<file path="src/rtl/tx_dispatch_if.sv">
// Operation input port and per-instance switch port of the transmit dispatcher.
// The slave modport is the dispatcher's view; master is the driving environment.
interface tx_dispatch_if #(
  parameter int NUM_SW_INST = 5,
  parameter int W_WIDTH     = 8
);
  // Operation input (valid/ready)
  logic                           in_valid;
  logic                           in_ready;
  logic [7:0]                     in_addr;
  logic [W_WIDTH-1:0]             in_op_id;

  // Switch-instance side
  logic [NUM_SW_INST-1:0]         sw_req;
  logic [W_WIDTH*NUM_SW_INST-1:0] sw_op_id;
  logic [NUM_SW_INST-1:0]         sw_ack;

  // Completion status
  logic                           done;
  logic                           err;
  logic [1:0]                     err_code;
  logic                           busy;

  modport slave (
    input  in_valid, in_addr, in_op_id, sw_ack,
    output in_ready, sw_req, sw_op_id, done, err, err_code, busy
  );

  modport master (
    output in_valid, in_addr, in_op_id, sw_ack,
    input  in_ready, sw_req, sw_op_id, done, err, err_code, busy
  );
endinterface

</file>
<file path="src/rtl/tx_dispatch.sv">
// Transmit-side dispatcher: buffers {addr, op_id} operations in a 2-entry FIFO,
// decodes each to one switch instance and holds that instance's request and
// op-id slice until it acknowledges or the request times out.
module tx_dispatch #(
  parameter int         NUM_SW_INST = 5,
  parameter int         W_WIDTH     = 8,
  parameter logic [7:0] BASE_ADDR   = 8'h10,
  parameter int         TIMEOUT     = 15
) (
  input  logic         clk,
  input  logic         rst_n,
  tx_dispatch_if.slave bus
);

  localparam int CNT_W = $clog2(TIMEOUT + 1);
  localparam int IDX_W = (NUM_SW_INST > 1) ? $clog2(NUM_SW_INST) : 1;
  localparam int ENT_W = 8 + W_WIDTH;

  typedef enum logic {
    IDLE = 1'b0,
    WAIT = 1'b1
  } state_t;

  // ---------------------------------------------------------------------------
  // Operation FIFO (2 entries)
  // ---------------------------------------------------------------------------
  logic [ENT_W-1:0] fifo_mem [2];
  logic             wr_ptr_q;
  logic             rd_ptr_q;
  logic [1:0]       count_q;
  logic             fifo_full;
  logic             fifo_empty;
  logic             push;
  logic             pop;
  logic [ENT_W-1:0] head;
  logic [7:0]       head_addr;
  logic [W_WIDTH-1:0] head_op;

  state_t               state_q, state_d;
  logic [IDX_W-1:0]     idx_q, idx_d;
  logic [W_WIDTH-1:0]   op_q, op_d;
  logic [CNT_W-1:0]     cnt_q, cnt_d;
  logic                 done_q, done_d;
  logic                 err_q, err_d;
  logic [1:0]           code_q, code_d;

  assign fifo_full    = (count_q == 2'd2);
  assign fifo_empty   = (count_q == 2'd0);
  assign bus.in_ready = !fifo_full;
  assign push         = bus.in_valid && !fifo_full;
  // The head is consumed on the same cycle the FSM looks at it in IDLE
  assign pop          = (state_q == IDLE) && !fifo_empty;

  assign head      = fifo_mem[rd_ptr_q];
  assign head_addr = head[ENT_W-1 -: 8];
  assign head_op   = head[W_WIDTH-1:0];

  // Entry storage carries no reset: occupancy is tracked by the pointers alone
  always_ff @(posedge clk) begin
    if (push) begin
      fifo_mem[wr_ptr_q] <= {bus.in_addr, bus.in_op_id};
    end
  end

  // FIFO pointers and occupancy; push and pop together leave the count unchanged
  always_ff @(posedge clk or negedge rst_n) begin
    if (!rst_n) begin
      wr_ptr_q <= 1'b0;
      rd_ptr_q <= 1'b0;
      count_q  <= 2'd0;
    end else begin
      if (push) wr_ptr_q <= ~wr_ptr_q;
      if (pop)  rd_ptr_q <= ~rd_ptr_q;
      case ({push, pop})
        2'b10:   count_q <= count_q + 2'd1;
        2'b01:   count_q <= count_q - 2'd1;
        default: count_q <= count_q;
      endcase
    end
  end

  // ---------------------------------------------------------------------------
  // Address decode: 8-bit wrap makes addresses below the base land far out of range
  // ---------------------------------------------------------------------------
  logic [7:0] dec_off;
  logic       dec_hit;

  assign dec_off = head_addr - BASE_ADDR;
  assign dec_hit = (head_addr >= BASE_ADDR) && (dec_off < 8'(NUM_SW_INST));

  // ---------------------------------------------------------------------------
  // Dispatch FSM
  // ---------------------------------------------------------------------------
  logic [CNT_W-1:0] cnt_inc;
  logic             ack_sel;

  assign cnt_inc = cnt_q + 1'b1;
  // Only the selected instance's ack matters; other bits are ignored
  assign ack_sel = bus.sw_ack[idx_q];

  // Next-state and pulse generation; an ack on the final request cycle beats the timeout
  always_comb begin
    state_d = state_q;
    idx_d   = idx_q;
    op_d    = op_q;
    cnt_d   = cnt_q;
    done_d  = 1'b0;
    err_d   = 1'b0;
    code_d  = 2'b00;
    case (state_q)
      IDLE: begin
        if (!fifo_empty) begin
          if (dec_hit) begin
            state_d = WAIT;
            idx_d   = dec_off[IDX_W-1:0];
            op_d    = head_op;
            cnt_d   = '0;
          end else begin
            err_d  = 1'b1;
            code_d = 2'b01;
          end
        end
      end
      WAIT: begin
        if (ack_sel) begin
          done_d  = 1'b1;
          state_d = IDLE;
          cnt_d   = '0;
        end else if (cnt_inc == CNT_W'(TIMEOUT)) begin
          err_d   = 1'b1;
          code_d  = 2'b10;
          state_d = IDLE;
          cnt_d   = '0;
        end else begin
          cnt_d = cnt_inc;
        end
      end
      default: state_d = IDLE;
    endcase
  end

  // FSM state, captured operation and status pulse registers
  always_ff @(posedge clk or negedge rst_n) begin
    if (!rst_n) begin
      state_q <= IDLE;
      idx_q   <= '0;
      op_q    <= '0;
      cnt_q   <= '0;
      done_q  <= 1'b0;
      err_q   <= 1'b0;
      code_q  <= 2'b00;
    end else begin
      state_q <= state_d;
      idx_q   <= idx_d;
      op_q    <= op_d;
      cnt_q   <= cnt_d;
      done_q  <= done_d;
      err_q   <= err_d;
      code_q  <= code_d;
    end
  end

  // ---------------------------------------------------------------------------
  // Per-instance request and op-id slices; unselected slices are forced to zero
  // ---------------------------------------------------------------------------
  logic [NUM_SW_INST-1:0]         sw_req_o;
  logic [W_WIDTH*NUM_SW_INST-1:0] sw_op_id_o;

  generate
    for (genvar gi = 0; gi < NUM_SW_INST; gi++) begin : g_inst
      assign sw_req_o[gi]                      = (state_q == WAIT) && (idx_q == IDX_W'(gi));
      assign sw_op_id_o[gi*W_WIDTH +: W_WIDTH] = sw_req_o[gi] ? op_q : '0;
    end
  endgenerate

  assign bus.sw_req   = sw_req_o;
  assign bus.sw_op_id = sw_op_id_o;
  assign bus.done     = done_q;
  assign bus.err      = err_q;
  assign bus.err_code = code_q;
  assign bus.busy     = (state_q != IDLE) || !fifo_empty;

endmodule

</file>
<file path="src/flat_wrapper.sv">
// flat-port wrapper written by rule: the top's interface ports become plain ports
module tx_dispatch_flat 
#(
  parameter int         NUM_SW_INST = 5,
  parameter int         W_WIDTH     = 8,
  parameter logic [7:0] BASE_ADDR   = 8'h10,
  parameter int         TIMEOUT     = 15
)
  (clk, rst_n, bus_in_valid, bus_in_addr, bus_in_op_id, bus_sw_ack, bus_in_ready, bus_sw_req, bus_sw_op_id, bus_done, bus_err, bus_err_code, bus_busy);
  tx_dispatch_if #(.NUM_SW_INST(NUM_SW_INST), .W_WIDTH(W_WIDTH)) bus_i ();
  input  logic clk;
  input  logic rst_n;
  input wire logic [$bits(bus_i.in_valid)-1:0] bus_in_valid;
  input wire logic [$bits(bus_i.in_addr)-1:0] bus_in_addr;
  input wire logic [$bits(bus_i.in_op_id)-1:0] bus_in_op_id;
  input wire logic [$bits(bus_i.sw_ack)-1:0] bus_sw_ack;
  output wire logic [$bits(bus_i.in_ready)-1:0] bus_in_ready;
  output wire logic [$bits(bus_i.sw_req)-1:0] bus_sw_req;
  output wire logic [$bits(bus_i.sw_op_id)-1:0] bus_sw_op_id;
  output wire logic [$bits(bus_i.done)-1:0] bus_done;
  output wire logic [$bits(bus_i.err)-1:0] bus_err;
  output wire logic [$bits(bus_i.err_code)-1:0] bus_err_code;
  output wire logic [$bits(bus_i.busy)-1:0] bus_busy;
  assign bus_i.in_valid = bus_in_valid;
  assign bus_i.in_addr = bus_in_addr;
  assign bus_i.in_op_id = bus_in_op_id;
  assign bus_i.sw_ack = bus_sw_ack;
  assign bus_in_ready = bus_i.in_ready;
  assign bus_sw_req = bus_i.sw_req;
  assign bus_sw_op_id = bus_i.sw_op_id;
  assign bus_done = bus_i.done;
  assign bus_err = bus_i.err;
  assign bus_err_code = bus_i.err_code;
  assign bus_busy = bus_i.busy;
  tx_dispatch #(.NUM_SW_INST(NUM_SW_INST), .W_WIDTH(W_WIDTH), .BASE_ADDR(BASE_ADDR), .TIMEOUT(TIMEOUT)) u_core (.clk(clk), .rst_n(rst_n), .bus(bus_i));
endmodule
</file>
<file path="config.mk">
export PLATFORM = ihp-sg13g2
export DESIGN_NAME = tx_dispatch_flat
export DESIGN_NICKNAME = d
export VERILOG_FILES = /design/src/rtl/tx_dispatch_if.sv /design/src/rtl/tx_dispatch.sv /design/src/flat_wrapper.sv
export SDC_FILE = /design/constraint.sdc
export NUM_CORES = 1
export LEC_CHECK = 0
export BUFFER_PORTS_ARGS = -buffer_cell sg13g2_buf_4
export CAP_MARGIN = 40
export CORE_ASPECT_RATIO = 1.75
export CORE_MARGIN = 20
export CORE_UTILIZATION = 40
export CTS_CLUSTER_SIZE = 6
export DETAILED_ROUTE_END_ITERATION = 10
export PLACE_DENSITY = 0.67
export SLEW_MARGIN = 25
export SYNTH_ARGS = -nofsm -noshare
export SYNTH_HDL_FRONTEND = slang
export SYNTH_SLANG_ARGS = --single-unit
</file>
<file path="constraint.sdc">
create_clock -name clk -period 1.2 [get_ports clk]
set_input_delay 0 -clock clk [delete_from_list [all_inputs] [get_ports clk]]
set_output_delay 0 -clock clk [all_outputs]
set_load 0.01 [all_outputs]
</file>
== Yosys cells after proc, flatten, opt, wreduce, memory -nomap -nowiden ==
Memories as Yosys holds them, arrays and structs flattened.
Cells that the tools add are included.
Storage, ports and cells
  word-level logic and storage cells: 80
  memory bits (writable): 32
  output and inout bits: 51
  memories kept: 1
  input port bits: 24
  bits in registers: 24
Operators by class
  add/sub/neg operators: 4
  equality and inequality tests: 10
  mux-type cells: 32
  reduce and logical (&&, ||, !) cells: 16
  bitwise operators: 4
  order comparisons: 3
Memories
  u_core.fifo_mem: words 2, bits a word 16, read ports 1, clocked after Yosys merged registers in 0, write ports 1, line tx_dispatch.sv:27  | logic [ENT_W-1:0] fifo_mem [2];
Operators by type and width (number)
  2-to-1 mux 8 bit: 5
  2-to-1 mux 4 bit: 4
  2-to-1 mux 1 bit: 14
  >= comparator 8 x 5 -> 1 bit, second input constant: 1
  logical AND 1 bit: 8
  < comparator 8 x 3 -> 1 bit, second input constant: 1
  case mux 2 bit (2 select lines): 2
  case mux 4 bit (2 select lines): 1
  subtractor 8 x 5 -> 8 bit, second input constant: 1
  equality test 3 x 2 -> 1 bit, second input constant: 2
  2-to-1 mux 2 bit: 3
  adder 4 x 1 -> 4 bit, second input constant: 1
  equality test 2 bit, second input constant: 2
  equality test 4 bit, second input constant: 1
  < comparator 3 x 4 -> 1 bit, second input constant: 1
  NOT 1 bit: 4
  case mux 1 bit (2 select lines): 2
  binary-select mux 1 bit (select 3 bit): 1
  equality test 3 x 1 -> 1 bit, second input constant: 1
  equality test 3 bit, second input constant: 1
  zero test 3 bit: 1
  AND reduction 3 bit: 1
  adder 2 x 1 -> 2 bit, second input constant: 1
  equality test 2 x 1 -> 1 bit, second input constant: 1
  8 further kinds: 9

== Longest topological paths before layout ==
Gate-level depths: netlist of the first run.
An unclocked memory read counts as a cell.
  depth after elaboration: 7
  mapped depth: 6
  gate-level depth less buffers: 5

== Worst setup path after synthesis of the first run ==
OpenSTA, ideal clock, no wires.
  kind: register -> register
  start: register u_core.rd_ptr_q
  end: register u_core.idx_q[2]
  clock period less this slack: 1026 ps
  buffers on the path: 1
  data arrival time: 904 ps
  setup slack: 174 ps
  setup time: 122 ps
  stages on the path, launching flop included: 7
  data required time: 1078 ps
  path through: dfrbpq_1 -> nor4_2 -> and2_1 -> o21ai_1 -> nor2b_2 -> buf_8 -> mux2_1
On the way
  longest elaborated chain between the ends: 5
  elaborated cells between the ends (all ways): 6
  those cells by class: 1 x add/sub; 2 x order compare; 2 x reduce/logical; 1 x memory
RTL lines
  start, declared: line tx_dispatch.sv:29  | logic rd_ptr_q;
  start signal, assigned: line tx_dispatch.sv:73  | if (pop) rd_ptr_q <= ~rd_ptr_q;
  memory (2 x 16 bit) *
  subtractor 8 x 5 -> 8 bit: line tx_dispatch.sv:88  | assign dec_off = head_addr - BASE_ADDR;
  < comparator 8 x 3 -> 1 bit: line tx_dispatch.sv:89  | assign dec_hit = (head_addr >= BASE_ADDR) && (dec_off < 8'(NUM_SW_INST));
  logical AND 1 bit: line tx_dispatch.sv:89
  AND reduction 3 bit (no line)
  end signal, assigned: line tx_dispatch.sv:154  | idx_q <= idx_d;
  end, declared: line tx_dispatch.sv:40  | logic [IDX_W-1:0] idx_q, idx_d;
Every way passes the cells marked *; elsewhere a longest branch is shown, timed or not.
A chain may end at the register's enable or synchronous reset.

== Worst setup path after layout of the first run ==
  start: register u_core.rd_ptr_q
  end: register u_core.op_q[3]
On the way
  longest elaborated chain between the ends: 5
  elaborated cells between the ends (all ways): 6
  those cells by class: 1 x add/sub; 2 x order compare; 2 x reduce/logical; 1 x memory
RTL lines
  memory (2 x 16 bit) *
  subtractor 8 x 5 -> 8 bit: line tx_dispatch.sv:88
  < comparator 8 x 3 -> 1 bit: line tx_dispatch.sv:89
  logical AND 1 bit: line tx_dispatch.sv:89
  AND reduction 3 bit (no line)
  end signal, assigned: line tx_dispatch.sv:155  | op_q <= op_d;
  end, declared: line tx_dispatch.sv:41  | logic [W_WIDTH-1:0] op_q, op_d;
Marks and branches as above.

==> results.rst, run 1 <==
.. list-table::
   :header-rows: 1

   * - Metric
     - Value
   * - Routed len/inst
     - 24.30 um
   * - HPWL after detailed placement
     - 7.348 mm
   * - Flop and latch count out of synthesis
     - 56
   * - Die height
     - 186.9 um
   * - Detail Route Antenna Nets
     - 0
   * - Number of ports placed on the die boundary
     - 75
   * - Result of the run
     - finished, final reports clean
   * - Static power due to leakage
     - 0.3848 uW
   * - Width of the chip
     - 124.0 um
   * - Largest buffer count on any clock path
     - 2
   * - Post-layout nets
     - 392
   * - Synth-to-layout area growth
     - 34.60%
   * - Most common cell after layout, fill and taps aside
     - buf_4
   * - Data arrival time at the worst-slack endpoint
     - 1.16 ns
   * - Number of warnings printed during yosys synthesis
     - 1
   * - Synth top area cells
     - dfrbpq_1 (56%), mux2_1 (21%), and2_1 (7.9%)
   * - Synthesized area
     - 0.004935 sq mm
   * - Final Routed Wirelength
     - 8.892 mm
   * - Maxcap violations
     - 0
   * - Area share of the largest cell type after synthesis
     - 55.59%
   * - Per-instance average area after synthesis
     - 21.00 sq um
   * - Die area
     - 0.02317 sq mm
   * - Total via count in the routed design
     - 1909
   * - Non-filler instance count after layout
     - 366
   * - Number of antenna violations at the first check in global routing
     - 0
   * - Pin count of the biggest net entering global routing
     - 9
   * - Vias in the first global route
     - 2042
   * - Ratio of cells with drive above 1 in the final layout
     - 27.60%
   * - Most frequent cells in the layout
     - buf_4 (75), mux2_1 (56), dfrbpq_1 (56)
   * - Setup TNS Final
     - 0 ns
   * - Critical path fanouts, max
     - 8
   * - Hold/Removal Path Class
     - input pin to flop
   * - Normalized max-slew margin
     - 90.03%
   * - Tap cell instance count
     - 0
   * - Buffers added on ports
     - 74
   * - Clock period minus worst slack
     - 1.103 ns
   * - Data required time of the worst path
     - 1.26 ns
   * - TritonCTS clock tree
     - built
   * - Vias per cell
     - 5.216
   * - First-pass GRT wire length
     - 13.64 mm
   * - Post-Place Cells
     - 352
   * - Max IR drop VDD
     - 0.02007 V
   * - CTS HTree Levels
     - 3
   * - Initial core utilization
     - 41.14%
   * - Final Wtd Congestion
     - 0.5145
   * - Transition time at the pin with the least slew margin
     - 0.2500 ns
   * - Total power divided by cell area
     - 996.6 mW/mm^2
   * - Worst Hold Launch
     - bus_in_op_id[1]
   * - Startpoint of the worst register-to-register path
     - u_core.rd_ptr_q
   * - Class of the most critical setup path
     - flop to flop
   * - Crit. Startpoint
     - u_core.rd_ptr_q
   * - Number of standard cells after synthesis
     - 235
   * - Post-Route Skew
     - 0.006183 ns
   * - Total DRC errors in the routed layout
     - 0
   * - Startpoint Class
     - flop
   * - Max-slew violation count
     - 0
   * - Detailed-routing iteration count for the pre-antenna-repair pass
     - 4
   * - Floorplan Core Area
     - 0.01200 sq mm
   * - Clock transition at the register clock pins on the worst setup and hold paths after CTS
     - 0.03 ns
   * - Placement row count
     - 38
   * - Overflow left after global routing
     - 0
   * - CTS Sinks
     - 56
   * - Number of buffers added by the clock tree synthesis step
     - 9
   * - Cell chosen for the clock root
     - buf_8
   * - Register area share after synthesis
     - 55.59%
   * - Final-report setup violation count
     - 0
   * - Critical path capture point type
     - flop
   * - Setup repair after global routing missed its margin
     - false
   * - Max frequency
     - 0.9063 GHz
   * - Pins over their fanout limit
     - 0
   * - Iteration-0 DRC Markers
     - 73
   * - Clock network latency to the later pin of the worst-skew pair
     - 0.18 ns
   * - Share of the clock period used by the worst path after layout
     - 91.95%
   * - Number of antenna cells inserted
     - 0
   * - Endpoints failing hold
     - 0
   * - Top cell type by total area after synthesis
     - dfrbpq_1
   * - Global-route usage over all layers
     - 5.459%
   * - Count of different cell masters after synthesis
     - 28
per-layer routing:
layer / up-vias / part of all wire, % / global-route usage, % / wire length (um)
Metal5: - / 0 / 0 / 0
Metal4: 0 / 0.96 / 0 / 85
Metal3: 11 / 38 / 7.166 / 3372
Metal2: 819 / 61 / 15.95 / 5433
Metal1: 1079 / - / - / -
logic make-up after synthesis:
logic type      count (synthesis)  share of synthesized area (%)
compound gates                 20                          4.116
xor+xnor                        2                         0.5882
buf+inv                        14                          2.206
flops                          56                          55.59
mux                            56                          20.59
other cells                     1                         0.1471
simple gates                   86                          16.76
state kept, by name, summed over array words and instances (netlist names):
name / count
u_core.idx_q: 3
u_core.wr_ptr_q: 1
u_core.bus.err: 1
u_core.bus.done: 1
u_core.op_q: 8
u_core.bus.err_code: 2
u_core.count_q: 2
u_core.cnt_q: 4
u_core.rd_ptr_q: 1
u_core.state_q: 1
u_core.fifo_mem: 32
path summary, 6_finish.rpt:
path                                           to  slack, ns  cells after the start
setup / recovery                   u_core.op_q[3]        0.1                      6
hold / removal              u_core.fifo_mem[0][1]       0.01                      2
setup reg to reg                   u_core.op_q[3]        0.1                      6
hold reg to reg                   u_core.wr_ptr_q       0.30                      1
max in group asynchronous         u_core.cnt_q[1]       0.89                      2
min in group asynchronous  u_core.bus.err_code[1]       0.03                      1
cell usage after synthesis, drive strengths merged:
master   n
dfrbpq  56
mux2    56
and2    43
o21ai    9
inv      8
nand2    7
nor2     7
buf      6
nor2b    6
or2      6
a21o     5
nand2b   5
a21oi    4
nand3    3
nand4    3
nor3     3
a22oi    2
nor4     2
and4     1
tiehi    1
xnor2    1
xor2     1
per-stage QoR:
| stage | hold slack [ns] | utilization [%] | power, uW | setup WS [ns] | cell area, sq um |
|---|---|---|---|---|---|
| 2_1_floorplan | 0.09701 | - | 5155 | 0.1743 | 5160 |
| 3_3_place_gp | 0.1977 | 52.99 | 5667 | 0.1189 | 6358 |
| 3_5_place_dp | 0.1982 | 52.99 | 5707 | 0.09166 | 6358 |
| 4_1_cts | 0.007373 | 54.76 | 6675 | 0.008305 | 6570 |
| 5_1_grt | 0.0001707 | 55.37 | 6957 | 0.004508 | 6643 |
| 6_report | 0.01484 | 55.37 | 6620 | 0.09655 | 6643 |
timing repair:
action                                  CTS  global route
endpoints found under the setup margin    0            17
gates resized for setup                   0             3
setup buffers                             0             2
endpoints found under the hold margin     0             3
hold buffers                              0             3
layout make-up:
class / count / area (sq um)
tie cells: 32 / 232.2
fillers: 639 / 5354
flip-flops and latches: 56 / 2743
multi-input cells: 164 / 2081
repair buffers: 97 / 1330
inverters: 8 / 43.55
clock buffers: 9 / 212.3
report_power, final:
part | internal, uW | switching (uW) | total [uW]
combinational | 1020 | 562 | 1580
clock | 551 | 406 | 958
sequential | 3670 | 414 | 4080
total | 5240 | 1380 | 6620
critical path, stage by stage (launching register included):
cell and delay (ns):
dfrbpq_1 0.22, nor4_2 0.15, and2_1 0.11, o21ai_1 0.11, nor2b_2 0.12, buf_8 0.12
mux2_1 0.16
Note: power is estimated with default switching activity, not from simulation.
==> run 2, diff against run 1 <==
--- a/config.mk
+++ b/config.mk
@@ -9,10 +9,10 @@
 export CAP_MARGIN = 40
 export CORE_ASPECT_RATIO = 1.75
 export CORE_MARGIN = 20
-export CORE_UTILIZATION = 40
+export CORE_UTILIZATION = 53
 export CTS_CLUSTER_SIZE = 6
 export DETAILED_ROUTE_END_ITERATION = 10
-export PLACE_DENSITY = 0.67
+export PLACE_DENSITY = 0.84
 export SLEW_MARGIN = 25
 export SYNTH_ARGS = -nofsm -noshare
 export SYNTH_HDL_FRONTEND = slang
==> constraint.sdc (replaced) <==
create_clock -name clk -period 1.2 [get_ports clk]
set_input_delay 0 -clock clk [delete_from_list [all_inputs] [get_ports clk]]
set_output_delay 0 -clock clk [all_outputs]
set_load 0.005 [all_outputs]
==> run 2 against run 1 <==
  * Die area is 18% lower
  * Utilization rose by 20 points
  * Global-route usage is 1.4 points higher
  * Clock power decreased by 35%
  * First-iteration DRC count grew 12%
  * Sequential power about the same
  * Total power shrank 4.8%
  * Sequential share of layout area down 1.0 points
  * Non-clock buffer count rose by 19
==> results.rst, run 2 (synthesis gave the netlist of run 1 again) <==
.. list-table::
   :header-rows: 1

   * - Metric
     - Value
   * - Pin count of the biggest net entering global routing
     - 9 (unchanged)
   * - Static power due to leakage
     - 0.1946 uW (-49%)
   * - CTS HTree Levels
     - 3 (unchanged)
   * - Result of the run
     - finished, final reports clean
   * - Hold/Removal Path Class
     - input pin to flop
   * - Normalized max-slew margin
     - 90.67% (+0.64 points)
   * - Largest register by flop count
     - u_core.fifo_mem
   * - Placement row count
     - 33 (-13%)
   * - Buffers added on ports
     - 74 (unchanged)
   * - Non-filler instance count after layout
     - 385 (+5.2%)
   * - Final instance area
     - 0.006813 sq mm (+2.6%)
   * - Overflow left after global routing
     - 0 (unchanged)
   * - Final-report setup violation count
     - 0 (unchanged)
   * - HPWL after detailed placement
     - 7.435 mm (+1.2%)
   * - Final Routed Wirelength
     - 9.044 mm (+1.7%)
   * - Detailed-routing iteration count for the pre-antenna-repair pass
     - 4 (unchanged)
   * - Pins over their fanout limit
     - 0 (unchanged)
   * - Most frequent cells in the layout
     - buf_4 (85), mux2_1 (56), dfrbpq_1 (55)
   * - End of the critical path
     - u_core.op_q[3]
   * - Largest buffer count on any clock path
     - 2 (unchanged)
   * - Switching power summed over all nets
     - 1338 uW (-3.2%)
   * - Setup TNS Final
     - 0 ns (unchanged)
   * - Number of cells on the worst reg-to-reg path
     - 6 (unchanged)
   * - Vias in the first global route
     - 2087 (+2.2%)
   * - Clock network latency to the later pin of the worst-skew pair
     - 0.23 ns (+0.05 ns)
   * - Critical path fanouts, max
     - 8 (unchanged)
   * - First-pass GRT wire length
     - 14.33 mm (+5.1%)
   * - Data arrival time at the worst-slack endpoint
     - 1.23 ns (+0.07 ns)
   * - Width of the chip
     - 112.9 um (-8.9%)
   * - Data required time of the worst path
     - 1.31 ns (+0.05 ns)
   * - Global-route usage over all layers
     - 6.894% (+1.4 points)
   * - Startpoint of the worst register-to-register path
     - u_core.rd_ptr_q
   * - Finished Core Util
     - 75.36% (+20 points)
   * - Fraction of power spent switching nets
     - 21.23% (+0.36 points)
   * - Routed len/inst
     - 23.49 um (-3.3%)
   * - Total power divided by cell area
     - 925.0 mW/mm^2 (-7.2%)
   * - Total DRC errors in the routed layout
     - 0 (unchanged)
   * - Logic gate share of total power
     - 25.4% (+1.5 points)
   * - Transition time at the pin with the least slew margin
     - 0.2338 ns (-0.01616 ns)
   * - CTS Sinks
     - 56 (unchanged)
   * - Max-slew violation count
     - 0 (unchanged)
   * - Cell chosen for the clock root
     - buf_4
   * - Setup repair after global routing missed its margin
     - false
   * - Floorplan Core Area
     - 0.009041 sq mm (-25%)
   * - Max frequency
     - 0.8908 GHz (-1.7%)
   * - Initial core utilization
     - 54.59% (+13 points)
   * - CP cell instances
     - nor4_2, and2_1, o21ai_1, nor2b_2, buf_8, mux2_1
   * - Worst setup slack for register-to-register paths
     - 0.08 ns (-0.02 ns)
   * - Maximum single-stage delay on the critical path
     - 0.23 ns (about the same)
   * - Internal
     - 4964 uW (-5.2%)
   * - Registers with the most flip-flops
     - u_core.fifo_mem x32, u_core.op_q x8, u_core.cnt_q x4
   * - Number of ports placed on the die boundary
     - 75 (unchanged)
   * - TritonCTS clock tree
     - built
   * - Power after layout
     - 6302 uW (-4.8%)
   * - Number of flip-flops in the largest register
     - 32 (unchanged)
   * - Clock transition at the register clock pins on the worst setup and hold paths after CTS
     - 0.04 ns (about the same)
   * - Detail Route Antenna Nets
     - 0 (unchanged)
   * - Class of the most critical setup path
     - flop to flop
   * - Endpoints failing hold
     - 0 (unchanged)
   * - Maxcap violations
     - 0 (unchanged)
   * - Post-Place Cells
     - 355 (+0.85%)
   * - Share of the clock period used by the worst path after layout
     - 93.55% (+1.6 points)
   * - Power share of the sequential group
     - 64.8% (+3.1 points)
   * - Critical path capture point type
     - flop
   * - Clock period minus worst slack
     - 1.123 ns (+0.01913 ns)
   * - Number of buffers added by the clock tree synthesis step
     - 9 (unchanged)
   * - Max IR drop VDD
     - 0.008188 V (-59%)
   * - Iteration-0 DRC Markers
     - 82 (+12%)
   * - Placed Area
     - 0.006347 sq mm (-0.17%)
   * - Clock network fraction of design power
     - 9.8% (-4.7 points)
   * - Tap cell instance count
     - 0 (unchanged)
   * - Die height
     - 167.7 um (-10%)
   * - Crit. Startpoint
     - u_core.rd_ptr_q
   * - Vias per cell
     - 5.158 (-1.1%)
   * - Die area
     - 0.01894 sq mm (-18%)
   * - Startpoint Class
     - flop
   * - Post-Route Skew
     - 0.004597 ns (-0.001586 ns)
   * - Number of antenna violations at the first check in global routing
     - 0 (unchanged)
   * - Post-layout nets
     - 411 (+4.8%)
   * - Number of antenna cells inserted
     - 0 (unchanged)
   * - Synth-to-layout area growth
     - 38.05%
   * - Master of the slowest instance on the critical path
     - dfrbpq_1
   * - Most common cell after layout, fill and taps aside
     - buf_4
   * - Final Wtd Congestion
     - 0.4855 (-5.6%)
   * - Ratio of cells with drive above 1 in the final layout
     - 26.49% (-1.1 points)
   * - Total via count in the routed design
     - 1986 (+4.0%)
   * - R2R Path End
     - u_core.op_q[3]
-- run 2: cell types whose count changed in the layout (fill, tap and decap cells not counted), sizes merged --
cell / change
buf: +4
dlygate4sd3: +15
-- run 2: worst min-delay path by stage --
stage	start	endpoint	slack (ns)	cells past startpoint
finish	bus_sw_ack[3]	u_core.bus.done	0.16	4
detailed placement	bus_in_op_id[5]	u_core.fifo_mem[0][5]	0.20	2
floorplan	rst_n	u_core.bus.done	0.1	0
global route	bus_sw_ack[3]	u_core.bus.done	0.14	4
CTS	bus_sw_ack[1]	u_core.bus.done	0.14	4
global placement	bus_in_op_id[5]	u_core.fifo_mem[0][5]	0.20	2
-- run 2: cell type report --
| type | instances | area [sq um] |
|---|---|---|
| clock buffer | 9 | 130.6 |
| fill | 396 | 2228 |
| inverter | 8 | 43.55 |
| multi-input combinational | 164 | 2081 |
| sequential | 56 | 2745 |
| tie | 32 | 232.2 |
| timing repair buffer | 116 | 1580 |
-- run 2: per-stage QoR --
stage | hold slack (ns) | setup WS, ns
floorplan | 0.09701 | 0.1743
global placement | 0.1973 | 0.08849
detailed placement | 0.1983 | 0.03834
CTS | 0.1357 | 0.02674
global route | 0.1424 | 0.007149
finish | 0.1561 | 0.07743
-- run 2: timing repair --
| item | 4_1_cts | 5_1_grt |
|---|---|---|
| hold buffers | 18 | 0 |
| gates resized for setup | 2 | 5 |
| setup buffers | 0 | 3 |
| gates cloned | 0 | 0 |
| hold endpoints to repair | 38 | 0 |
| endpoints found under the setup margin | 14 | 37 |
-- run 2: worst max-delay path: cells and delay by family (launching register included) --
kind,cells,cell delay (ns)
flip-flops,1,0.23
buffers and inverters,1,0.12
multiplexers,1,0.16
AND/OR/NAND/NOR,3,0.39
AO/OA/AOI/OAI,1,0.11
-- run 2: power groups by stage --
| stage | sequential, uW | clock, uW | combinational (uW) |
|---|---|---|---|
| after global routing | 4160 | 697 | 1760 |
| after floorplan | 3970 | 0 | 1170 |
| after global placement | 4080 | 0 | 1510 |
| final | 4080 | 618 | 1600 |
| after CTS | 4090 | 642 | 1600 |
| after detailed placement | 4130 | 0 | 1560 |
-- run 2: metal layers --
metal	vias to the layer above	global-route usage [%]	wire, um
Metal4	0	0	113
Metal3	20	8.814	3471
Metal1	1117	-	-
Metal5	-	0	0
Metal2	849	20.04	5459
==> run 3, diff against run 2 <==
--- a/config.mk
+++ b/config.mk
@@ -12,7 +12,9 @@
 export CORE_UTILIZATION = 53
 export CTS_CLUSTER_SIZE = 6
 export DETAILED_ROUTE_END_ITERATION = 10
+export GPL_TIMING_DRIVEN = 0
 export PLACE_DENSITY = 0.84
+export REMOVE_ABC_BUFFERS = 1
 export SLEW_MARGIN = 25
 export SYNTH_ARGS = -nofsm -noshare
 export SYNTH_HDL_FRONTEND = slang
==> run 3 against run 2 <==
  * Critical path depth stayed put
  * Sequential cell count stayed put
  * Global-route usage is 0.14 points higher
  * Highest routed layer unchanged
==> results.rst, run 3 (synthesis gave the netlist of run 1 again) <==
.. list-table::
   :header-rows: 1

   * - Metric
     - Value
   * - TritonCTS clock tree
     - built
   * - Power after layout
     - 6368 uW (+1.0%)
   * - Clock network fraction of design power
     - 9.9% (about the same)
   * - Setup TNS Final
     - 0 ns (unchanged)
   * - Static power due to leakage
     - 0.1951 uW (+0.28%)
   * - Logic gate share of total power
     - 26.0% (+0.6 points)
   * - Die height
     - 167.7 um (unchanged)
   * - Detail Route Antenna Nets
     - 0 (unchanged)
   * - Ratio of cells with drive above 1 in the final layout
     - 28.65% (+2.2 points)
   * - Largest register by flop count
     - u_core.fifo_mem
   * - Total power divided by cell area
     - 926.2 mW/mm^2 (+0.13%)
   * - CTS Sinks
     - 56 (unchanged)
   * - Clock transition at the register clock pins on the worst setup and hold paths after CTS
     - 0.05 ns (about the same)
   * - Maxcap violations
     - 0 (unchanged)
   * - Maximum single-stage delay on the critical path
     - 0.21 ns (-0.02 ns)
   * - Data arrival time at the worst-slack endpoint
     - 1.14 ns (-0.09 ns)
   * - Filler cell count
     - 381 (-3.8%)
   * - Cell chosen for the clock root
     - buf_4
   * - Total via count in the routed design
     - 2015 (+1.5%)
   * - Endpoints failing hold
     - 0 (unchanged)
   * - Placed Area
     - 0.006292 sq mm (-0.86%)
   * - Max-slew violation count
     - 0 (unchanged)
   * - Critical path fanouts, max
     - 8 (unchanged)
   * - Number of antenna violations at the first check in global routing
     - 0 (unchanged)
   * - Share of the clock period used by the worst path after layout
     - 94.95% (+1.4 points)
   * - Worst slack at placement
     - -0.2534 ns (-0.2918 ns)
   * - Total DRC errors in the routed layout
     - 0 (unchanged)
   * - HPWL after detailed placement
     - 7.597 mm (+2.2%)
   * - Registers with the most flip-flops
     - u_core.fifo_mem x32, u_core.op_q x8, u_core.cnt_q x4
   * - Detailed-routing iteration count for the pre-antenna-repair pass
     - 4 (unchanged)
   * - Switching power summed over all nets
     - 1355 uW (+1.2%)
   * - Bufs and invs on worst path
     - 2 (+1)
   * - Data required time of the worst path
     - 1.20 ns (-0.11 ns)
   * - Max IR drop VDD
     - 0.01144 V (+40%)
   * - Pins over their fanout limit
     - 0 (unchanged)
   * - Power share of the sequential group
     - 64.1% (-0.7 points)
   * - Number of flip-flops in the largest register
     - 32 (unchanged)
   * - Fraction of power spent switching nets
     - 21.28% (+0.044 points)
   * - Final-report setup violation count
     - 0 (unchanged)
   * - Class of the most critical setup path
     - flop to primary output
   * - Least setup slack across all paths after layout
     - 0.06060 ns (-0.01683 ns)
   * - Iteration-0 DRC Markers
     - 97 (+18%)
   * - Post-Route Skew
     - 0.004572 ns (-0.00002532 ns)
   * - Global-route usage over all layers
     - 7.037% (+0.14 points)
   * - First-pass GRT wire length
     - 14.36 mm (+0.20%)
   * - Die area
     - 0.01894 sq mm (unchanged)
   * - Number of buffers added by the clock tree synthesis step
     - 9 (unchanged)
   * - Family with the most delay on the worst path
     - simple AND/OR/NAND/NOR gates
   * - Final instance area
     - 0.006875 sq mm (+0.91%)
   * - Number of antenna cells inserted
     - 0 (unchanged)
   * - Routed len/inst
     - 24.41 um (+3.9%)
   * - Result of the run
     - finished, final reports clean
   * - Vias per cell
     - 5.247 (+1.7%)
   * - Max frequency
     - 0.8777 GHz (-1.5%)
   * - Final Routed Wirelength
     - 9.372 mm (+3.6%)
   * - Synth-to-layout area growth
     - 39.30%
   * - Cell repeated most along the worst path
     - buf_4
   * - Internal
     - 5012 uW (+0.98%)
   * - Floorplan Core Area
     - 0.009041 sq mm (unchanged)
   * - Most frequent cells in the layout
     - buf_4 (84), mux2_1 (56), dfrbpq_1 (51)
   * - CTS HTree Levels
     - 3 (unchanged)
   * - Width of the chip
     - 112.9 um (unchanged)
   * - Most common cell after layout, fill and taps aside
     - buf_4
   * - Startpoint Class
     - flop
   * - Placement row count
     - 33 (unchanged)
   * - Hold/Removal Path Class
     - input pin to async pin
   * - Clock period minus worst slack
     - 1.139 ns (+0.01683 ns)
   * - Transition time at the pin with the least slew margin
     - 0.2421 ns (+0.008292 ns)
   * - Number of ports placed on the die boundary
     - 75 (unchanged)
   * - Finished Core Util
     - 76.04% (+0.68 points)
   * - Post-layout nets
     - 410 (-0.24%)
   * - Largest buffer count on any clock path
     - 2 (unchanged)
   * - Clock network latency to the later pin of the worst-skew pair
     - 0.23 ns (about the same)
   * - Master of the slowest instance on the critical path
     - dfrbpq_2
   * - Final Wtd Congestion
     - 0.4935 (+1.6%)
   * - Buffers added on ports
     - 74 (unchanged)
   * - Initial core utilization
     - 54.59% (unchanged)
   * - Tap cell instance count
     - 0 (unchanged)
   * - Normalized max-slew margin
     - 90.34% (-0.33 points)
   * - CP cell instances
     - nand2b_1, or2_1, nor2_2, buf_4, and2_1, buf_4
   * - Vias in the first global route
     - 2112 (+1.2%)
   * - Critical path capture point type
     - primary output
   * - Pin count of the biggest net entering global routing
     - 9 (unchanged)
   * - Overflow left after global routing
     - 0 (unchanged)
run 3: final timing paths:
path                            startpoint                to  slack (ns)  depth (start not counted)
setup / recovery           u_core.idx_q[2]  bus_sw_op_id[25]        0.06                          6
hold / removal                       rst_n    u_core.op_q[6]        0.09                          2
setup reg to reg           u_core.rd_ptr_q   u_core.idx_q[1]        0.07                          7
hold reg to reg            u_core.wr_ptr_q   u_core.wr_ptr_q        0.31                          1
max in group asynchronous            rst_n   u_core.bus.done        0.80                          3
min in group clk             bus_sw_ack[1]   u_core.bus.done        0.15                          4
run 3: repair_timing:
action,4_1_cts,5_1_grt
hold buffers,17,0
pin swaps,3,4
setup endpoints to repair,46,59
resized for setup,14,14
setup buffers,6,1
endpoints found under the hold margin,34,0
run 3: metal layers:
layer / up-vias / global-route usage, % / wire length, um
Metal1: 1117 / - / -
Metal2: 878 / 21.09 / 5749
Metal3: 20 / 8.503 / 3501
Metal4: 0 / 0 / 121
Metal5: - / 0 / 0
run 3: per-stage QoR:
step | hold WS, ns | std cells
after floorplan | 0.09701 | 260
after global placement | 0.1969 | 334
after detailed placement | 0.1982 | 351
after CTS | 0.07182 | 383
after global routing | 0.07821 | 384
final | 0.09236 | 384
run 3: layout make-up:
class	instances	area, sq um	share of cell area (%)
Clock buffer	9	130.6	1.900
Sequential cell	56	2752	40.04
Timing Repair Buffer	115	1640	23.86
Inverter	8	43.55	0.6334
Tie cell	32	232.2	3.378
Multi-Input combinational cell	164	2076	30.19
run 3: power by group through the flow:
| stage | Clock (uW) | Sequential [uW] | Combinational (uW) |
|---|---|---|---|
| 5_1_grt | 715 | 4160 | 1800 |
| 2_1_floorplan | 0 | 4000 | 1120 |
| 3_3_place_gp | 0 | 4130 | 1410 |
| 3_5_place_dp | 0 | 4110 | 1530 |
| 4_1_cts | 653 | 4080 | 1640 |
| 6_report | 629 | 4080 | 1660 |
